## src/rtl/eco32f_fetch_pkg.sv

```systemverilog
// Shared definitions for the eco32f fetch stage.
//   - reset PC and nop encoding
//   - fetch FSM state encodings
//   - exception flag bundle and fetched-item record
//   - helper that builds a nop bubble for a given PC
package eco32f_fetch_pkg;

   localparam logic [31:0] ECO32F_RESET_PC = 32'he0000000;
   localparam logic [31:0] ECO32F_INSN_NOP = 32'h00000000;

   typedef enum logic [2:0] {
      ECO32F_FETCH_IDLE  = 3'd0,
      ECO32F_FETCH_REQ   = 3'd1,
      ECO32F_FETCH_DROP  = 3'd2,
      ECO32F_FETCH_HOLD  = 3'd3,
      ECO32F_FETCH_FAULT = 3'd4
   } fetch_state_e;

   typedef struct packed {
      logic ibus_fault;
      logic itlb_kmiss;
      logic itlb_umiss;
      logic itlb_invalid;
      logic itlb_priv;
   } fetch_exc_t;

   typedef struct packed {
      logic [31:0] pc;
      logic [31:0] insn;
      fetch_exc_t  exc;
   } fetch_item_t;

   function automatic fetch_item_t bubble_item(input logic [31:0] pc);
      fetch_item_t item;
      item.pc   = pc;
      item.insn = ECO32F_INSN_NOP;
      item.exc  = '0;
      return item;
   endfunction

endpackage

```

## src/rtl/eco32f_fetch_skid.sv

```systemverilog
// One-entry skid buffer holding a fetched item while decode is stalled.
// Ports:
//   clk, rst      clock, asynchronous active-low reset
//   load, item_d  capture item_d (buffer must be empty)
//   unload        mark the entry consumed
//   clear         discard the entry (highest priority)
//   item_q, full  stored entry and its valid flag
module eco32f_fetch_skid
   import eco32f_fetch_pkg::*;
(
   input  logic        clk,
   input  logic        rst,
   input  logic        load,
   input  logic        unload,
   input  logic        clear,
   input  fetch_item_t item_d,
   output fetch_item_t item_q,
   output logic        full
);

   fetch_item_t entry_d, entry_q;
   logic        full_d, full_q;

   always_comb begin
      entry_d = entry_q;
      full_d  = full_q;
      if (clear) begin
         full_d = 1'b0;
      end else if (load) begin
         entry_d = item_d;
         full_d  = 1'b1;
      end else if (unload) begin
         full_d = 1'b0;
      end
   end

   always_ff @(posedge clk or negedge rst) begin
      if (!rst) begin
         entry_q <= bubble_item(ECO32F_RESET_PC);
         full_q  <= 1'b0;
      end else begin
         entry_q <= entry_d;
         full_q  <= full_d;
      end
   end

   assign item_q = entry_q;
   assign full   = full_q;

endmodule

```

## src/rtl/eco32f_fetch.sv

```systemverilog
// eco32f instruction fetch stage: owns the PC and the instruction bus
// master and delivers registered id_* to decode.
// Ports:
//   clk, rst                clock, asynchronous active-low reset
//   id_stall                hold id_* and do not accept a new instruction
//   redirect, redirect_pc   branch/exception redirect pulse and target
//   ibus_*                  instruction bus master (req/adr out, ack/err/dat in)
//   itlb_*                  TLB result for ibus_adr
//   id_pc, id_insn, id_exc_* instruction and fetch exceptions for decode
// Optional: define ECO32F_FETCH_TIMEOUT_EN to add a bus-ack watchdog that
// terminates a request as a bus error after TIMEOUT_CYCLES idle cycles.
module eco32f_fetch
   import eco32f_fetch_pkg::*;
#(
   parameter logic [31:0] RESET_PC       = ECO32F_RESET_PC,
   parameter int unsigned TIMEOUT_CYCLES = 255
) (
   input  logic        clk,
   input  logic        rst,
   input  logic        id_stall,
   input  logic        redirect,
   input  logic [31:0] redirect_pc,
   output logic        ibus_req,
   output logic [31:0] ibus_adr,
   input  logic        ibus_ack,
   input  logic        ibus_err,
   input  logic [31:0] ibus_dat,
   input  logic        itlb_kmiss,
   input  logic        itlb_umiss,
   input  logic        itlb_invalid,
   input  logic        itlb_priv,
   output logic [31:0] id_pc,
   output logic [31:0] id_insn,
   output logic        id_exc_ibus_fault,
   output logic        id_exc_itlb_kmiss,
   output logic        id_exc_itlb_umiss,
   output logic        id_exc_itlb_invalid,
   output logic        id_exc_itlb_priv
);

   fetch_state_e state_d, state_q;
   logic [31:0]  pc_d, pc_q;
   logic [31:0]  adr_d, adr_q;
   logic         req_d, req_q;
   fetch_item_t  id_d, id_q;

   logic         tlb_hit, timeout, fault_term, term, fetch_valid;
   fetch_item_t  fetched, skid_item;
   logic         skid_load, skid_unload, skid_full;

`ifdef ECO32F_FETCH_TIMEOUT_EN
   localparam int TO_W = $clog2(TIMEOUT_CYCLES + 1);
   logic [TO_W-1:0] to_cnt_d, to_cnt_q;

   // Watchdog: counts unterminated cycles of an outstanding request.
   always_comb begin
      to_cnt_d = '0;
      if (req_q && !term && !redirect)
         to_cnt_d = to_cnt_q + 1'b1;
   end

   always_ff @(posedge clk or negedge rst) begin
      if (!rst) to_cnt_q <= '0;
      else      to_cnt_q <= to_cnt_d;
   end

   assign timeout = req_q && (to_cnt_q == TO_W'(TIMEOUT_CYCLES));
`else
   assign timeout = 1'b0;
`endif

   // Termination of the outstanding request; TLB flags end it without an ack.
   always_comb begin
      tlb_hit    = itlb_kmiss | itlb_umiss | itlb_invalid | itlb_priv;
      fault_term = tlb_hit | ibus_err | timeout;
      term       = req_q & (fault_term | ibus_ack);

      // Only one exception flag survives: TLB flags first, then bus fault.
      fetched.pc               = adr_q;
      fetched.insn             = fault_term ? ECO32F_INSN_NOP : ibus_dat;
      fetched.exc              = '0;
      fetched.exc.itlb_kmiss   = itlb_kmiss;
      fetched.exc.itlb_umiss   = !itlb_kmiss && itlb_umiss;
      fetched.exc.itlb_invalid = !itlb_kmiss && !itlb_umiss && itlb_invalid;
      fetched.exc.itlb_priv    = !itlb_kmiss && !itlb_umiss && !itlb_invalid && itlb_priv;
      fetched.exc.ibus_fault   = !tlb_hit && (ibus_err || timeout);

      fetch_valid = (state_q == ECO32F_FETCH_REQ) && term && !redirect;
   end

   // State register.
   always_ff @(posedge clk or negedge rst) begin
      if (!rst) state_q <= ECO32F_FETCH_IDLE;
      else      state_q <= state_d;
   end

   // Next-state logic; a redirect overrides everything except a pending
   // unterminated request, which must be drained through DROP.
   always_comb begin
      state_d = state_q;
      case (state_q)
         ECO32F_FETCH_IDLE: state_d = ECO32F_FETCH_REQ;
         ECO32F_FETCH_REQ: begin
            if (redirect)
               state_d = term ? ECO32F_FETCH_REQ : ECO32F_FETCH_DROP;
            else if (term && fault_term)
               state_d = ECO32F_FETCH_FAULT;
            else if (term && id_stall)
               state_d = ECO32F_FETCH_HOLD;
         end
         ECO32F_FETCH_DROP: begin
            if (term) state_d = ECO32F_FETCH_REQ;
         end
         ECO32F_FETCH_HOLD: begin
            if (redirect || !id_stall) state_d = ECO32F_FETCH_REQ;
         end
         ECO32F_FETCH_FAULT: begin
            if (redirect) state_d = ECO32F_FETCH_REQ;
         end
         default: state_d = ECO32F_FETCH_IDLE;
      endcase
   end

   // Datapath: PC, bus address/request, skid control and id_* update.
   // The bus address only moves when a new request is launched, so it
   // stays stable during DROP while pc already holds the redirect target.
   always_comb begin
      pc_d = pc_q;
      if (redirect)
         pc_d = redirect_pc & ~32'h3;
      else if (fetch_valid && !fault_term)
         pc_d = pc_q + 32'd4;

      req_d = (state_d == ECO32F_FETCH_REQ) || (state_d == ECO32F_FETCH_DROP);
      adr_d = (state_d == ECO32F_FETCH_REQ) ? pc_d : adr_q;

      skid_load   = fetch_valid && id_stall;
      skid_unload = skid_full && !id_stall && !redirect;

      id_d = id_q;
      if (redirect)
         id_d = bubble_item(pc_q);
      else if (!id_stall) begin
         if (fetch_valid)    id_d = fetched;
         else if (skid_full) id_d = skid_item;
         else                id_d = bubble_item(pc_q);
      end
   end

   always_ff @(posedge clk or negedge rst) begin
      if (!rst) begin
         pc_q  <= RESET_PC;
         adr_q <= RESET_PC;
         req_q <= 1'b0;
         id_q  <= bubble_item(RESET_PC);
      end else begin
         pc_q  <= pc_d;
         adr_q <= adr_d;
         req_q <= req_d;
         id_q  <= id_d;
      end
   end

   eco32f_fetch_skid u_skid (
      .clk    (clk),
      .rst    (rst),
      .load   (skid_load),
      .unload (skid_unload),
      .clear  (redirect),
      .item_d (fetched),
      .item_q (skid_item),
      .full   (skid_full)
   );

   assign ibus_req            = req_q;
   assign ibus_adr            = adr_q;
   assign id_pc               = id_q.pc;
   assign id_insn             = id_q.insn;
   assign id_exc_ibus_fault   = id_q.exc.ibus_fault;
   assign id_exc_itlb_kmiss   = id_q.exc.itlb_kmiss;
   assign id_exc_itlb_umiss   = id_q.exc.itlb_umiss;
   assign id_exc_itlb_invalid = id_q.exc.itlb_invalid;
   assign id_exc_itlb_priv    = id_q.exc.itlb_priv;

endmodule
```

## config.mk

```make
export PLATFORM = asap7
export DESIGN_NAME = eco32f_fetch
export DESIGN_NICKNAME = d
export VERILOG_FILES = /design/src/rtl/eco32f_fetch_pkg.sv /design/src/rtl/eco32f_fetch_skid.sv /design/src/rtl/eco32f_fetch.sv
export SDC_FILE = /design/constraint.sdc
export NUM_CORES = 1
export LEC_CHECK = 0
export BUFFER_PORTS_ARGS = -buffer_cell BUFx2_ASAP7_75t_R
export CORE_MARGIN = 3
export CORE_UTILIZATION = 59
export CORNER = TC
export DETAILED_ROUTE_END_ITERATION = 10
export GPL_TIMING_DRIVEN = 1
export PLACE_DENSITY = 0.87
export SETUP_SLACK_MARGIN = 30.0
export SYNTH_ARGS = -nofsm -noshare
export SYNTH_HDL_FRONTEND = slang
export SYNTH_HIERARCHICAL = 1
export SYNTH_MINIMUM_KEEP_SIZE = 0
export SYNTH_SLANG_ARGS = --single-unit
```

## constraint.sdc

```tcl
# times in ps, capacitances in fF
create_clock -name clk -period 390 [get_ports clk]
set_input_delay 78 -clock clk [delete_from_list [all_inputs] [get_ports clk]]
set_output_delay 78 -clock clk [all_outputs]
set_load 0.5 [all_outputs]
```

==> flow_results.org, run 1 <==
** Cells and area
- Count of fill cells added during filler insertion :: about 1400
- Number of nets in the finished design :: around 1700
- Number of cells in the finished layout apart from fillers :: 1758
- Of the cells placed in the final design, the portion with a size suffix greater than 1 is 30.0%.
- Relative to the synthesized area, the layout overhead comes to 15.9%.
- Summing all multi-input logic gate instances after layout gives around 75 µm².
- Storage cell area :: roughly 80 µm²
- Number of antenna cells inserted :: 0

** GRT
- Maximum number of pins on one net before global-route repair :: 71
- The first global-routing pass estimated ~6600 µm of wire.
- Overall Global Routing Usage :: a little under a tenth
- Vias in the first global route :: 11771
- Summed over all layers, the global routing overflow is 0.

** Die
- CORE AREA :: 286 µm²
- The die is between 20 and 25 µm tall.
- Number of placement rows :: between 60 and 70
- Die Area :: 534 µm²
- I/O pin count :: about 180
- Starting density of the core :: 60.4%
- Die Width :: 23.1 µm

** Placement
- Detailed placer's ending HPWL :: ~3000 µm
- Post-Place Setup Slack :: roughly 6.3 ps
- Gpl congestion :: 0.579
- Buffers placed on the I/O ports in this run total 173.
- Number of placed instances with taps included :: about 1700

** Run
- Across the run, the number of max-cap violations was 0.

** Drt
- Detailed Route WL :: ~4300 µm
- After detailed routing, the number of remaining DRC violations is 0.
- DRC marker count from the first detailed-route iteration :: roughly 300
- Via Count :: 13162
- Number of iterations in the first detailed-routing pass :: 6
- Antenna-violating nets left :: 0
- Dividing the detail-routed wire length by the instance count gives approximately 2.5 µm.
- Dividing the detail-routed via count by the number of cells gives 7.49.

** CTS
- In this run, CTS created clock tree buffers numbering 25.
- After clock tree synthesis, the clock-pin slew on the worst setup and hold paths is around 16 ps.
- Clock Sinks :: between 200 and 250
- CTS built an H-tree with a depth of 1.
- TritonCTS built the clock tree.
- Setup repair bufs after CTS :: 0
- Root buffer cell :: BUFx4_ASAP7_75t_R
- Clock latency of the later-clocked register in the worst-skew pair :: a little under 100 ps
- Worst-case clock buffer depth :: 3

** Synthesis
- Post-synth top area share :: about 45%
- The cell count after synthesis came out at between 1000 and 1500.
- Most area-consuming cells after synthesis :: DFFASRHQNx1_ASAP7_75t_R (45%), AO21x1_ASAP7_75t_R (9.3%), AND3x1_ASAP7_75t_R (6.1%), OAI21x1_ASAP7_75t_R (5.1%), BUFx2_ASAP7_75t_R (4.9%)
- Synthesis-stage register bit count :: ~210
- In this run, distinct cell masters in the synthesized netlist total 38.
- A synthesized cell averages about 0.13 µm².
- Post-synthesis cell area :: between 150 and 200 µm²
- The share of the Yosys chip area taken by registers is roughly 45%.
- Most used DFF post-synth :: DFFASRHQNx1_ASAP7_75t_R
- The synthesized design spends more area on one cell type than any other, namely DFFASRHQNx1_ASAP7_75t_R.
- After synthesis, the share of flip-flops with an asynchronous set or reset is 100%.
- The Yosys step of the flow raised 33 warnings.

** Outcome
- Result of the run :: completed

** STA
- Post-route clock skew :: around 8.5 ps
- Setup violations remaining at the end of the flow were counted as 0.
- The worst pin sits at a relative slew slack of between 40% and 50%.
- Max-slew violation count :: 0
- Crit path time final :: about 350 ps
- The worst path meets setup with about 36 ps of slack.
- The count of final hold-check violations was 0.
- For the pin with the worst max-slew slack, the measured transition is 185 ps.
- Accumulated negative setup slack :: 0 ps
- Setup repair after global routing left no endpoint under its margin.
- Final hold analysis gives a worst-case slack of roughly 7 ps.
- After layout, the worst path uses between 90% and 100% of the clock period.
- Max Freq :: roughly 2800 MHz

** Setup path
- The critical path in this run is classified as register to register.
- Critical Path Source Type :: register
- The worst setup path is captured at a register.
- STA puts the critical path data arrival time at roughly 440 ps.
- WP data required :: 481 ps
- Critical-path maximum fanout :: 11

** Worst hold path
- Hold WC Path Type :: input pin to register

** Power
- Power comes to 2.20 mW.
- The analysis attributes to cell leakage a power of 144 nW.
- Power density over cell area :: between 10000 and 15000 mW/mm²
- Highest ir drop seen on vdd :: ~4.6 mV
==> layout by cell type (no fill, tap or decap), drive strengths merged <==
| cell type | count |
|---|---|
| OAI22 | 33 |
| AOI211 | 1 |
| NOR2 | 13 |
| OR3 | 10 |
| OR5 | 10 |
| XOR2 | 8 |
| OA221 | 1 |
| AO21 | 194 |
| AND5 | 5 |
| AND3 | 120 |
| AO22 | 2 |
| BUF | 281 |
| XNOR2 | 10 |
| AND2 | 95 |
| AOI22 | 2 |
| OR4 | 26 |
| TIEHI | 207 |
| INV | 195 |
| OA31 | 3 |
| OA21 | 30 |
| DFFASRHQN | 207 |
| AO221 | 1 |
| AOI21 | 2 |
| AND4 | 6 |
| OAI21 | 76 |
| NAND2 | 46 |
| OA211 | 38 |
| OR2 | 8 |
| NOR3 | 4 |
==> report_power, final <==
part | total (mW) | switching [mW] | internal (mW)
logic | 0.945 | 0.505 | 0.440
clock network | 0.493 | 0.218 | 0.275
registers | 0.757 | 0.0654 | 0.692
total | 2.20 | 0.789 | 1.41
==> cell usage after synthesis, types with 13 or more instances <==
| cell type | count |
|---|---|
| DFFASRHQNx1_ASAP7_75t_R | 207 |
| INVx1_ASAP7_75t_R | 193 |
| AO21x1_ASAP7_75t_R | 184 |
| AND3x1_ASAP7_75t_R | 120 |
| BUFx2_ASAP7_75t_R | 117 |
| AND2x2_ASAP7_75t_R | 95 |
| OAI21x1_ASAP7_75t_R | 76 |
| NAND2x1_ASAP7_75t_R | 44 |
| OA211x2_ASAP7_75t_R | 38 |
| OAI22x1_ASAP7_75t_R | 33 |
| OA21x2_ASAP7_75t_R | 30 |
| OR4x1_ASAP7_75t_R | 25 |
| NOR2x1_ASAP7_75t_R | 13 |
==> timing repair <==
action	CTS	global route
gates resized for setup	0	0
endpoints found under the setup margin	0	0
endpoints found under the hold margin	48	12
hold buffers	2	5
==> critical path, cell delays in order (launching register included) <==
cell	delay, ps
DFFASRHQNx1_ASAP7_75t_R	61
OR4x2_ASAP7_75t_R	60
OR2x6_ASAP7_75t_R	36
OR3x1_ASAP7_75t_R	63
OR5x1_ASAP7_75t_R	56
OA211x2_ASAP7_75t_R	41
OA21x2_ASAP7_75t_R	25
==> stage by stage <==
step | utilization (%) | cell area [µm²]
after floorplan | - | 182
after global placement | 67.8 | 194
after detailed placement | 67.8 | 194
after CTS | 69.9 | 200
after global routing | 70.0 | 200
final | 70.0 | 200
==> cells by family after synthesis <==
logic type / after synthesis / share of synthesized area (%)
AND/OR/NAND/NOR: 343 / 18.2
AO/OA/AOI/OAI: 383 / 23.3
XOR/XNOR: 18 / 1.68
flip-flops: 207 / 45.5
other: 2 / 0.0507
buffers and inverters: 331 / 11.2
==> state kept, by name, indices dropped and copies added (netlist names) <==
signal,count
state_q,3
id_exc_itlb_priv,1
ibus_adr,32
id_exc_ibus_fault,1
id_insn,32
id_pc,32
ibus_req,1
id_exc_itlb_invalid,1
pc_q,32
u_skid/full,1
u_skid/item_q,69
id_exc_itlb_kmiss,1
id_exc_itlb_umiss,1
==> area by class of cell <==
class,instances,area share [%]
sequential,207,39.2
multi-input combinational,744,37.3
tie,207,4.53
clock inverter,1,0.0365
tap,124,1.81
timing repair buffer,243,9.94
inverter,194,4.27
clock buffer,38,2.87
==> path summary, 6_finish.rpt <==
| path | from | endpoint | slack [ps] | depth (start not counted) |
|---|---|---|---|---|
| max | pc_q[2]$_DFF_PN0_ | ibus_adr[24]$_DFFE_PN0P_ | 36 | 6 |
| min | redirect_pc[18] | pc_q[18]$_DFF_PN0_ | 7 | 2 |
| max reg2reg | pc_q[2]$_DFF_PN0_ | ibus_adr[24]$_DFFE_PN0P_ | 36 | 6 |
| min reg2reg | id_insn[27]$_DFFE_PN0P_ | id_insn[27]$_DFFE_PN0P_ | 56 | 1 |
| max in group asynchronous | rst | u_skid/item_q[41]$_DFFE_PN0P_ | 234 | 4 |
| min in group asynchronous | rst | id_insn[28]$_DFFE_PN0P_ | 13 | 3 |
==> layer usage <==
| layer | up-vias | global-route usage, % | wire length (µm) |
|---|---|---|---|
| M1 | 4706 | - | - |
| M2 | 7049 | 20.3 | 1320 |
| M3 | 1240 | 19.2 | 2090 |
| M4 | 167 | 3.74 | 714 |
| M5 | 0 | 2.78 | 225 |
| M6 | 0 | 0 | 0 |
| M7 | - | 0 | 0 |
Note: power is estimated with default switching activity, not from simulation.
==> inputs of run 2 (changes only) <==
Settings changed: BUFFER_PORTS_ARGS -buffer_cell BUFx2_ASAP7_75t_R to -buffer_cell BUFx4_ASAP7_75t_R, REMOVE_ABC_BUFFERS set to 1.
==> run 2 against run 1 <==
  * The flow now finishes with violations (negative hold slack)
  * Register-to-register slack about the same
  * Routed wire length up 0.30%
  * Combinational power up 7%
  * Die area unchanged
  * Power up 5.4%
  * Final area up 3.2%
  * Clock skew down 0.96 ps
  * Largest cell class unchanged
  * Largest power group unchanged
==> flow_results.org, run 2 (synthesis gave the netlist of run 1 again) <==
** CTS
- Maximum level of the CTS H-tree :: 1
- Clock tree from TritonCTS :: built
- CTS placed an instance of BUFx4_ASAP7_75t_R at the clock tree root.
- Clock Sinks :: 207
- Clock latency on the worst-skew pair, taken at its later pin, is around 99 ps.
- After clock tree synthesis, the clock-pin slew on the worst setup and hold paths is around 17 ps.
- Cts bufs inserted :: 25
- The longest clock path from root to sink contains 3 buffers.

** Power
- Power density over cell area :: between 10000 and 15000 mW/mm²
- Highest ir drop seen on vdd :: about 5.3 mV
- For this design the static power due to leakage is 157 nW.

** GRT
- Maximum number of pins on one net before global-route repair :: 85
- After global routing the overflow that remains totals 0.
- Global-route wire length before repair :: about 6600 µm
- Global routing used under 10% of the available tracks across all layers.
- The number of global-route vias before repair was ~12000.

** Drt
- Wire segments on M4 add up to slightly above 700 µm in the final route.
- For this run, the detailed router's first-pass iteration total came to 4.
- M2 routed wirelength after detailed routing :: approximately 1400 µm
- Detailed Route WL :: 4360 µm
- Antenna-violating nets left :: 0
- Summed over all nets, wire length on M3 after detailed routing comes to 2080 µm.
- The final route contains between 10000 and 15000 vias.
- In the routed design, unresolved DRC markers number 0.
- Using the TritonRoute via totals, the vias-per-cell ratio works out to about 7.4.
- Average wire per standard cell :: 2.47 µm
- The first routing iteration left roughly 280 violations.

** Setup path
- The worst setup path is of the register to register kind.
- Flop-to-flop setup slack :: 37 ps
- At the worst endpoint, the required time is between 400 and 500 ps.
- Of all nets on the critical path, the largest fanout is 34.
- STA classifies the critical path endpoint as a register.
- Critical Path Source Type :: register
- Worst EP arrival :: about 440 ps

** Placement
- The placed instances occupy a cell area of ~200 µm².
- Gpl congestion :: 0.587
- Number of I/O port buffers :: approximately 170
- Detailed placement ended at an HPWL of between 3000 and 4000 µm.

** Cells and area
- Of the cells placed in the final design, the portion with a size suffix greater than 1 is 30.4%.
- The number of antenna diodes in the final layout is 0.
- The top cell types in the final layout, fill and taps aside, are DFFASRHQNx1_ASAP7_75t_R (207), TIEHIx1_ASAP7_75t_R (207), INVx1_ASAP7_75t_R (191).
- Summing all non-filler instances in the final layout gives an area of 206 µm².
- Flip-flop count of the largest register after layout :: between 60 and 70
- Final core utilization :: between 70 and 80%
- For this run, the post-layout net count is ~1700.
- Synthesis-to-finish area growth :: 19.6%

** Die
- Height of the die :: ~23 µm
- The total area inside the core boundary comes to roughly 290 µm².
- Starting density of the core :: 60.4%
- The floorplan has 62 rows.
- The die covers between 500 and 600 µm².
- Pin placement for this block handled between 150 and 200 I/O pins.
- Die Width :: between 20 and 25 µm

** STA
- Max-slew violation count :: 0
- Derived from the worst setup path, the maximum achievable clock frequency is 2840 MHz.
- Final setup fails :: 0
- For the final routed database, the setup TNS stands at 0 ps.
- Post-route clock skew :: about 7.6 ps
- Setup repair after global routing left no endpoint under its margin.
- Final worst hold slack :: -9.14 ps
- Dividing the final minimum period by the clock period gives 90.4%.
- The routed design could run at a clock period as short as around 350 ps.
- The count of final hold-check violations came to 7.
- Worst slew pin tran :: around 230 ps
- The worst pin sits at a relative slew slack of around 27%.

** Worst hold path
- Hold WC Path Type :: input pin to async pin

** Run
- The tool flagged a number of max-cap violations equal to 0.

** Outcome
- The checks that failed: negative hold slack.
- The run finished, with violations left.
[run 2: path summary, 6_finish.rpt]
| kind | startpoint | to | cells after the start |
|---|---|---|---|
| setup / recovery | state_q[0]$_DFF_PN0_ | id_pc[17]$_DFFE_PN0P_ | 8 |
| hold / removal | rst | u_skid/item_q[7]$_DFFE_PN0P_ | 2 |
| setup reg to reg | state_q[0]$_DFF_PN0_ | id_pc[17]$_DFFE_PN0P_ | 8 |
| hold reg to reg | id_insn[29]$_DFFE_PN0P_ | id_insn[29]$_DFFE_PN0P_ | 1 |
| max in group asynchronous | rst | u_skid/item_q[23]$_DFFE_PN0P_ | 3 |
| min in group clk | redirect_pc[8] | pc_q[8]$_DFF_PN0_ | 3 |
[run 2: where the power goes]
group	switching, mW	total, mW	leakage (nW)	internal (mW)
logic	0.507	1.01	115	0.501
clock network	0.232	0.549	9.06	0.317
registers	0.0660	0.758	33.3	0.692
total	0.805	2.31	157	1.51
[run 2: metrics by stage]
stage	hold slack, ps	worst slack, ps	std cells	power (mW)
4_1_cts	4.86	34.0	1766	2.32
6_report	-9.14	37.4	1766	2.31
5_1_grt	0.248	33.8	1766	2.39
2_1_floorplan	51.3	-557	1352	1.42
3_5_place_dp	56.7	-3.67	1720	1.77
3_3_place_gp	56.6	-1.88	1720	1.76
[run 2: repair_timing]
| action | 4_1_cts | 5_1_grt |
|---|---|---|
| hold endpoints to repair | 17 | 0 |
| hold buffers | 1 | 0 |
| resized for setup | 0 | 1 |
| setup buffers | 0 | 0 |
| setup endpoints to repair | 0 | 3 |
[run 2: worst max-delay path, stage by stage (launching register included)]
cell and delay, ps:
DFFASRHQNx1_ASAP7_75t_R 70, INVx1_ASAP7_75t_R 37, AND4x1_ASAP7_75t_R 53, BUFx3_ASAP7_75t_R 29, NAND2x1_ASAP7_75t_R 19, BUFx6f_ASAP7_75t_R 33, OA211x2_ASAP7_75t_R 47, AO21x1_ASAP7_75t_R 23
AO21x1_ASAP7_75t_R 20
[run 2: cell type report]
cell class,instances,area [µm²]
clock buffer,41,6.46
clock inverter,4,0.335
fill,1388,79.2
inverter,194,8.53
multi-input combinational,744,74.6
sequential,207,78.5
tap,124,3.62
tie,207,9.05
timing repair buffer,245,25.3
[run 2: metal layers]
| layer | GRT usage, % | vias up | part of all wire, % |
|---|---|---|---|
| M7 | 0 | - | 0 |
| M6 | 0 | 0 | 0 |
| M5 | 2.41 | 2 | 4.2 |
| M4 | 4.28 | 130 | 16 |
| M3 | 18.7 | 1146 | 48 |
| M2 | 20.8 | 7136 | 32 |
| M1 | - | 4716 | - |
==> inputs of run 3 (changes only) <==
Settings changed: SLEW_MARGIN set to 0, SYNTH_HIERARCHICAL 1 to not set, SYNTH_MINIMUM_KEEP_SIZE 0 to not set.
==> run 3 against run 2 <==
  * Cell count decreased by 8.0%
  * Flip-flop and latch count unchanged
  * The run now ends clean
  * Non-clock buffer count decreased by 15
  * Critical endpoint is now ibus_adr[26]$_DFFE_PN0P_
  * Sequential power increased by 5.1%
  * Clock-buffer cell count increased by 2
  * Synthesized cell count decreased by 9.9%
  * Power increased by 2.0%
  * Register-to-register slack got worse by 7 ps
==> flow_results.org, run 3 <==
** STA
- Measured against its own limit, the worst slew margin works out to between 20% and 30%.
- Final setup fails :: 0
- The count of final hold-check violations came to 0.
- For the final database, setup skew stands at between 6 and 7 ps.
- Static timing analysis puts the maximum clock frequency at 2780 MHz.
- In the post-route analysis, the smallest setup slack over all paths is 30.0 ps.
- The final number of max-transition violations came to 0.
- Accumulated negative setup slack :: 0 ps
- Worst slew pin tran :: ~250 ps
- Period Utilization, post-route :: 92.3%
- Counting I/O delays and the setup requirement, the final critical path takes around 360 ps.
- Setup repair after global routing could not meet its margin everywhere.

** Worst hold path
- The worst hold path belongs to the class input pin to async pin.

** Setup path
- The endpoint identified for the worst register-to-register timing path is ibus_adr[26]$_DFFE_PN0P_.
- Start-to-end type of the worst setup path :: register to register
- Slowest CP cell :: DFFASRHQNx1_ASAP7_75t_R
- Worst reg-to-reg path cell count :: 7
- In this run the worst setup path begins at pc_q[5]$_DFF_PN0_.
- Critical Path Source Type :: register
- On the critical path the largest part of the delay comes from simple AND/OR/NAND/NOR gates.
- Logic depth of the worst setup path including buffers :: 7
- Delay of the slowest cell on the worst path :: 62 ps
- Critical path buffer and inverter count :: 1
- Origin of the critical flop-to-flop path :: pc_q[5]$_DFF_PN0_
- STA puts the critical path data required time at between 400 and 500 ps.
- The worst setup path is captured at a register.
- Worst EP arrival :: roughly 450 ps
- Setup slack on the worst reg-to-reg path comes out at ~30 ps.
- End of the critical path :: ibus_adr[26]$_DFFE_PN0P_
- Critical-path maximum fanout :: 7
- Critical path cell sequence :: OR4x1, OR4x2, BUFx6f, OR3x2, OR5x1, AO221x1, OA21x2

** Power
- Power density over cell area :: about 12000 mW/mm²
- Net switching power :: between 0.7 and 0.8 mW
- Combinational group share of total power :: a little over two fifths
- Switching power as a share of total power :: around a third
- The share of total power dissipated in the clock network is 24.5%.
- IR analysis of the VDD net gives a maximum drop of 7.13 mV.
- Cell internal power was estimated by the tool at 1.58 mW.
- Reg power frac :: approximately a third
- Leakage power figure :: around 150 nW

** Synthesis
- Most area-consuming cells after synthesis :: DFFASRHQNx1_ASAP7_75t_R (48%), AO21x1_ASAP7_75t_R (6.1%), BUFx2_ASAP7_75t_R (5.7%), INVx1_ASAP7_75t_R (4.9%), AO32x1_ASAP7_75t_R (4.8%)
- DFFASRHQNx1_ASAP7_75t_R takes more of the synthesized area than any other cell.
- Post-synthesis cell count :: 1157
- Most used DFF post-synth :: DFFASRHQNx1_ASAP7_75t_R
- In the post-synthesis netlist, the cell with the most instances is DFFASRHQNx1_ASAP7_75t_R.
- Async SR Flop Fraction :: 100%
- Post-synthesis cell area :: approximately 160 µm²
- For this run, the number of Yosys warnings is 1.
- Post-Synthesis Mean Instance Area :: between 0.1 and 0.15 µm²
- The synthesized design contains 207 register bits.
- Post-synth top area share :: slightly below 50%
- After synthesis, the netlist uses 33 different library cells.
- Sorting the synthesized cells by how often they occur yields DFFASRHQNx1_ASAP7_75t_R (207), INVx1_ASAP7_75t_R (182), BUFx2_ASAP7_75t_R (127).
- The share of the Yosys chip area taken by registers is between 40% and 50%.

** GRT
- Global-route wire length before repair :: roughly 6100 µm
- Entering global routing, the biggest net connects between 90 and 100 pins.
- Overall Global Routing Usage :: around 9.2%
- After global routing the overflow that remains totals 0.
- Vias in the first global route :: 11133

** CTS
- Clock-pin slew was measured on the worst setup and hold paths at ~16 ps.
- Worst-case clock buffer depth :: 3
- Root buffer cell :: BUFx4_ASAP7_75t_R
- Clock Sinks :: around 210
- In this run the number of H-tree levels came out at 1.
- TritonCTS built the clock tree.
- The later pin in the worst-skew pair is clocked with a latency of just under 100 ps.
- Cts bufs inserted :: 25

** Cells and area
- Number of nets in the finished design :: about 1600
- Flip-flop count of the largest register after layout :: 69
- In the final layout, the multi-input gates occupy between 60 and 70 µm².
- The post-route netlist has 32.1% of its cells at a drive strength greater than 1.
- Summing all flip-flop and latch instances after layout gives 78.5 µm².
- Compared with the post-synthesis result, the final layout area differs by 20.9%.
- Commonest cells after routing, fill and taps aside :: DFFASRHQNx1_ASAP7_75t_R (207), TIEHIx1_ASAP7_75t_R (207), INVx1_ASAP7_75t_R (180)
- The layout has 1323 filler cells.
- Number of antenna cells inserted :: 0

** Placement
- Detailed placement finished with a half-perimeter wire length of between 2000 and 3000 µm.
- Number of I/O port buffers :: between 150 and 200
- Timing analysis after detailed placement gives a worst setup slack of about 11 ps.
- Gpl congestion :: approximately 0.56

** Die
- In this run the count of I/O pins placed on the die edge is 176.
- The floorplan step set the die height to 22.6 µm.
- CORE AREA :: ~270 µm²
- Starting density of the core :: around three fifths
- The die is ~23 µm wide.
- Number of placement rows :: 60
- Die Area :: a little over 500 µm²

** Drt
- Number of iterations in the first detailed-routing pass :: 5
- Detailed routing placed a total of 1950 µm of wire on M3.
- Antenna-violating nets left :: 0
- In the routed design, unresolved DRC markers number 0.
- For this block, the initial DRC count from the detailed router was about 380.
- The detailed router put a total of approximately 1300 µm of wire on M2.
- Detailed Route WL :: just over 4000 µm
- Average wire per standard cell :: between 2 and 3 µm
- Drt via density :: 7.63
- Routed length on M4 :: roughly 700 µm
- Via Count :: 12399

** Outcome
- Result of the run :: completed

** Run
- Max-cap violations in this run came to 0.
[run 3: per-layer routing]
| layer | global-route usage [%] | vias up | part of all wire [%] |
|---|---|---|---|
| M3 | 18.2 | 1111 | 48 |
| M5 | 2.38 | 2 | 4.3 |
| M1 | - | 4383 | - |
| M2 | 20.3 | 6749 | 31 |
| M7 | 0 | - | 0 |
| M4 | 3.87 | 154 | 17 |
| M6 | 0 | 0 | 0 |
[run 3: logic make-up (layout without fill, tap and decap cells)]
| kind of cell | count (synthesis) | in the layout | synth area share (%) |
|---|---|---|---|
| flops | 207 | 207 | 48.2 |
| buf+inv | 317 | 457 | 11.1 |
| xor+xnor | 10 | 10 | 0.984 |
| simple gates | 258 | 259 | 14.5 |
| other cells | 1 | 207 | 0.0268 |
| compound gates | 364 | 364 | 25.2 |
[run 3: what timing repair did]
item / 4_1_cts / 5_1_grt
gates resized for setup: 3 / 4
cloned: 0 / 1
setup buffers: 1 / 8
pin swaps: 1 / 9
hold buffers: 1 / 0
setup endpoints to repair: 15 / 14
hold endpoints to repair: 4 / 0
[run 3: final cells by class]
cell class                 count  area share (%)
inverter                     182            4.07
timing repair buffer         230            12.2
sequential                   207            39.8
tie                          207            4.60
clock inverter                 2          0.0740
tap                          120            1.78
multi-input combinational    633            33.8
clock buffer                  43            3.63
[run 3: worst min path at each step]
stage | start | to | slack [ps] | depth (start not counted)
final | rst | id_insn[11]$_DFFE_PN0P_ | 0.3 | 2
after floorplan | rst | ibus_adr[29]$_DFFE_PN1P_ | 51 | 0
after global placement | u_skid.item_q[2]$_DFFE_PN0P_ | u_skid.item_q[2]$_DFFE_PN0P_ | 56 | 1
after detailed placement | u_skid.item_q[1]$_DFFE_PN0P_ | u_skid.item_q[1]$_DFFE_PN0P_ | 56 | 1
after global routing | rst | u_skid.item_q[11]$_DFFE_PN0P_ | 3 | 2
after CTS | redirect_pc[2] | pc_q[2]$_DFF_PN0_ | 8 | 3
[run 3: worst register-to-register path: stages, from the launching register on]
cell	delay, ps
DFFASRHQNx1_ASAP7_75t_R	62
OR4x1_ASAP7_75t_R	52
OR4x2_ASAP7_75t_R	54
BUFx6f_ASAP7_75t_R	24
OR3x2_ASAP7_75t_R	47
OR5x1_ASAP7_75t_R	52
AO221x1_ASAP7_75t_R	35
OA21x2_ASAP7_75t_R	27
[run 3: metrics by stage]
stage,power [mW],hold slack [ps],utilization (%),instance area [µm²],instances
detailed placement,1.79,56.2,70.2,189,1568
finish,2.36,0.336,73.3,197,1624
floorplan,1.47,51.3,-,162,1228
global placement,1.77,55.5,70.2,189,1568
global route,2.44,2.72,73.3,197,1624
CTS,2.37,8.00,73.0,196,1615
[run 3: power by group through the flow]
stage	Sequential, mW	Combinational (mW)	Clock, mW
finish	0.797	0.986	0.578
global route	0.805	1.03	0.599
CTS	0.797	0.990	0.579
detailed placement	0.809	0.981	0
global placement	0.806	0.968	0
floorplan	0.801	0.667	0
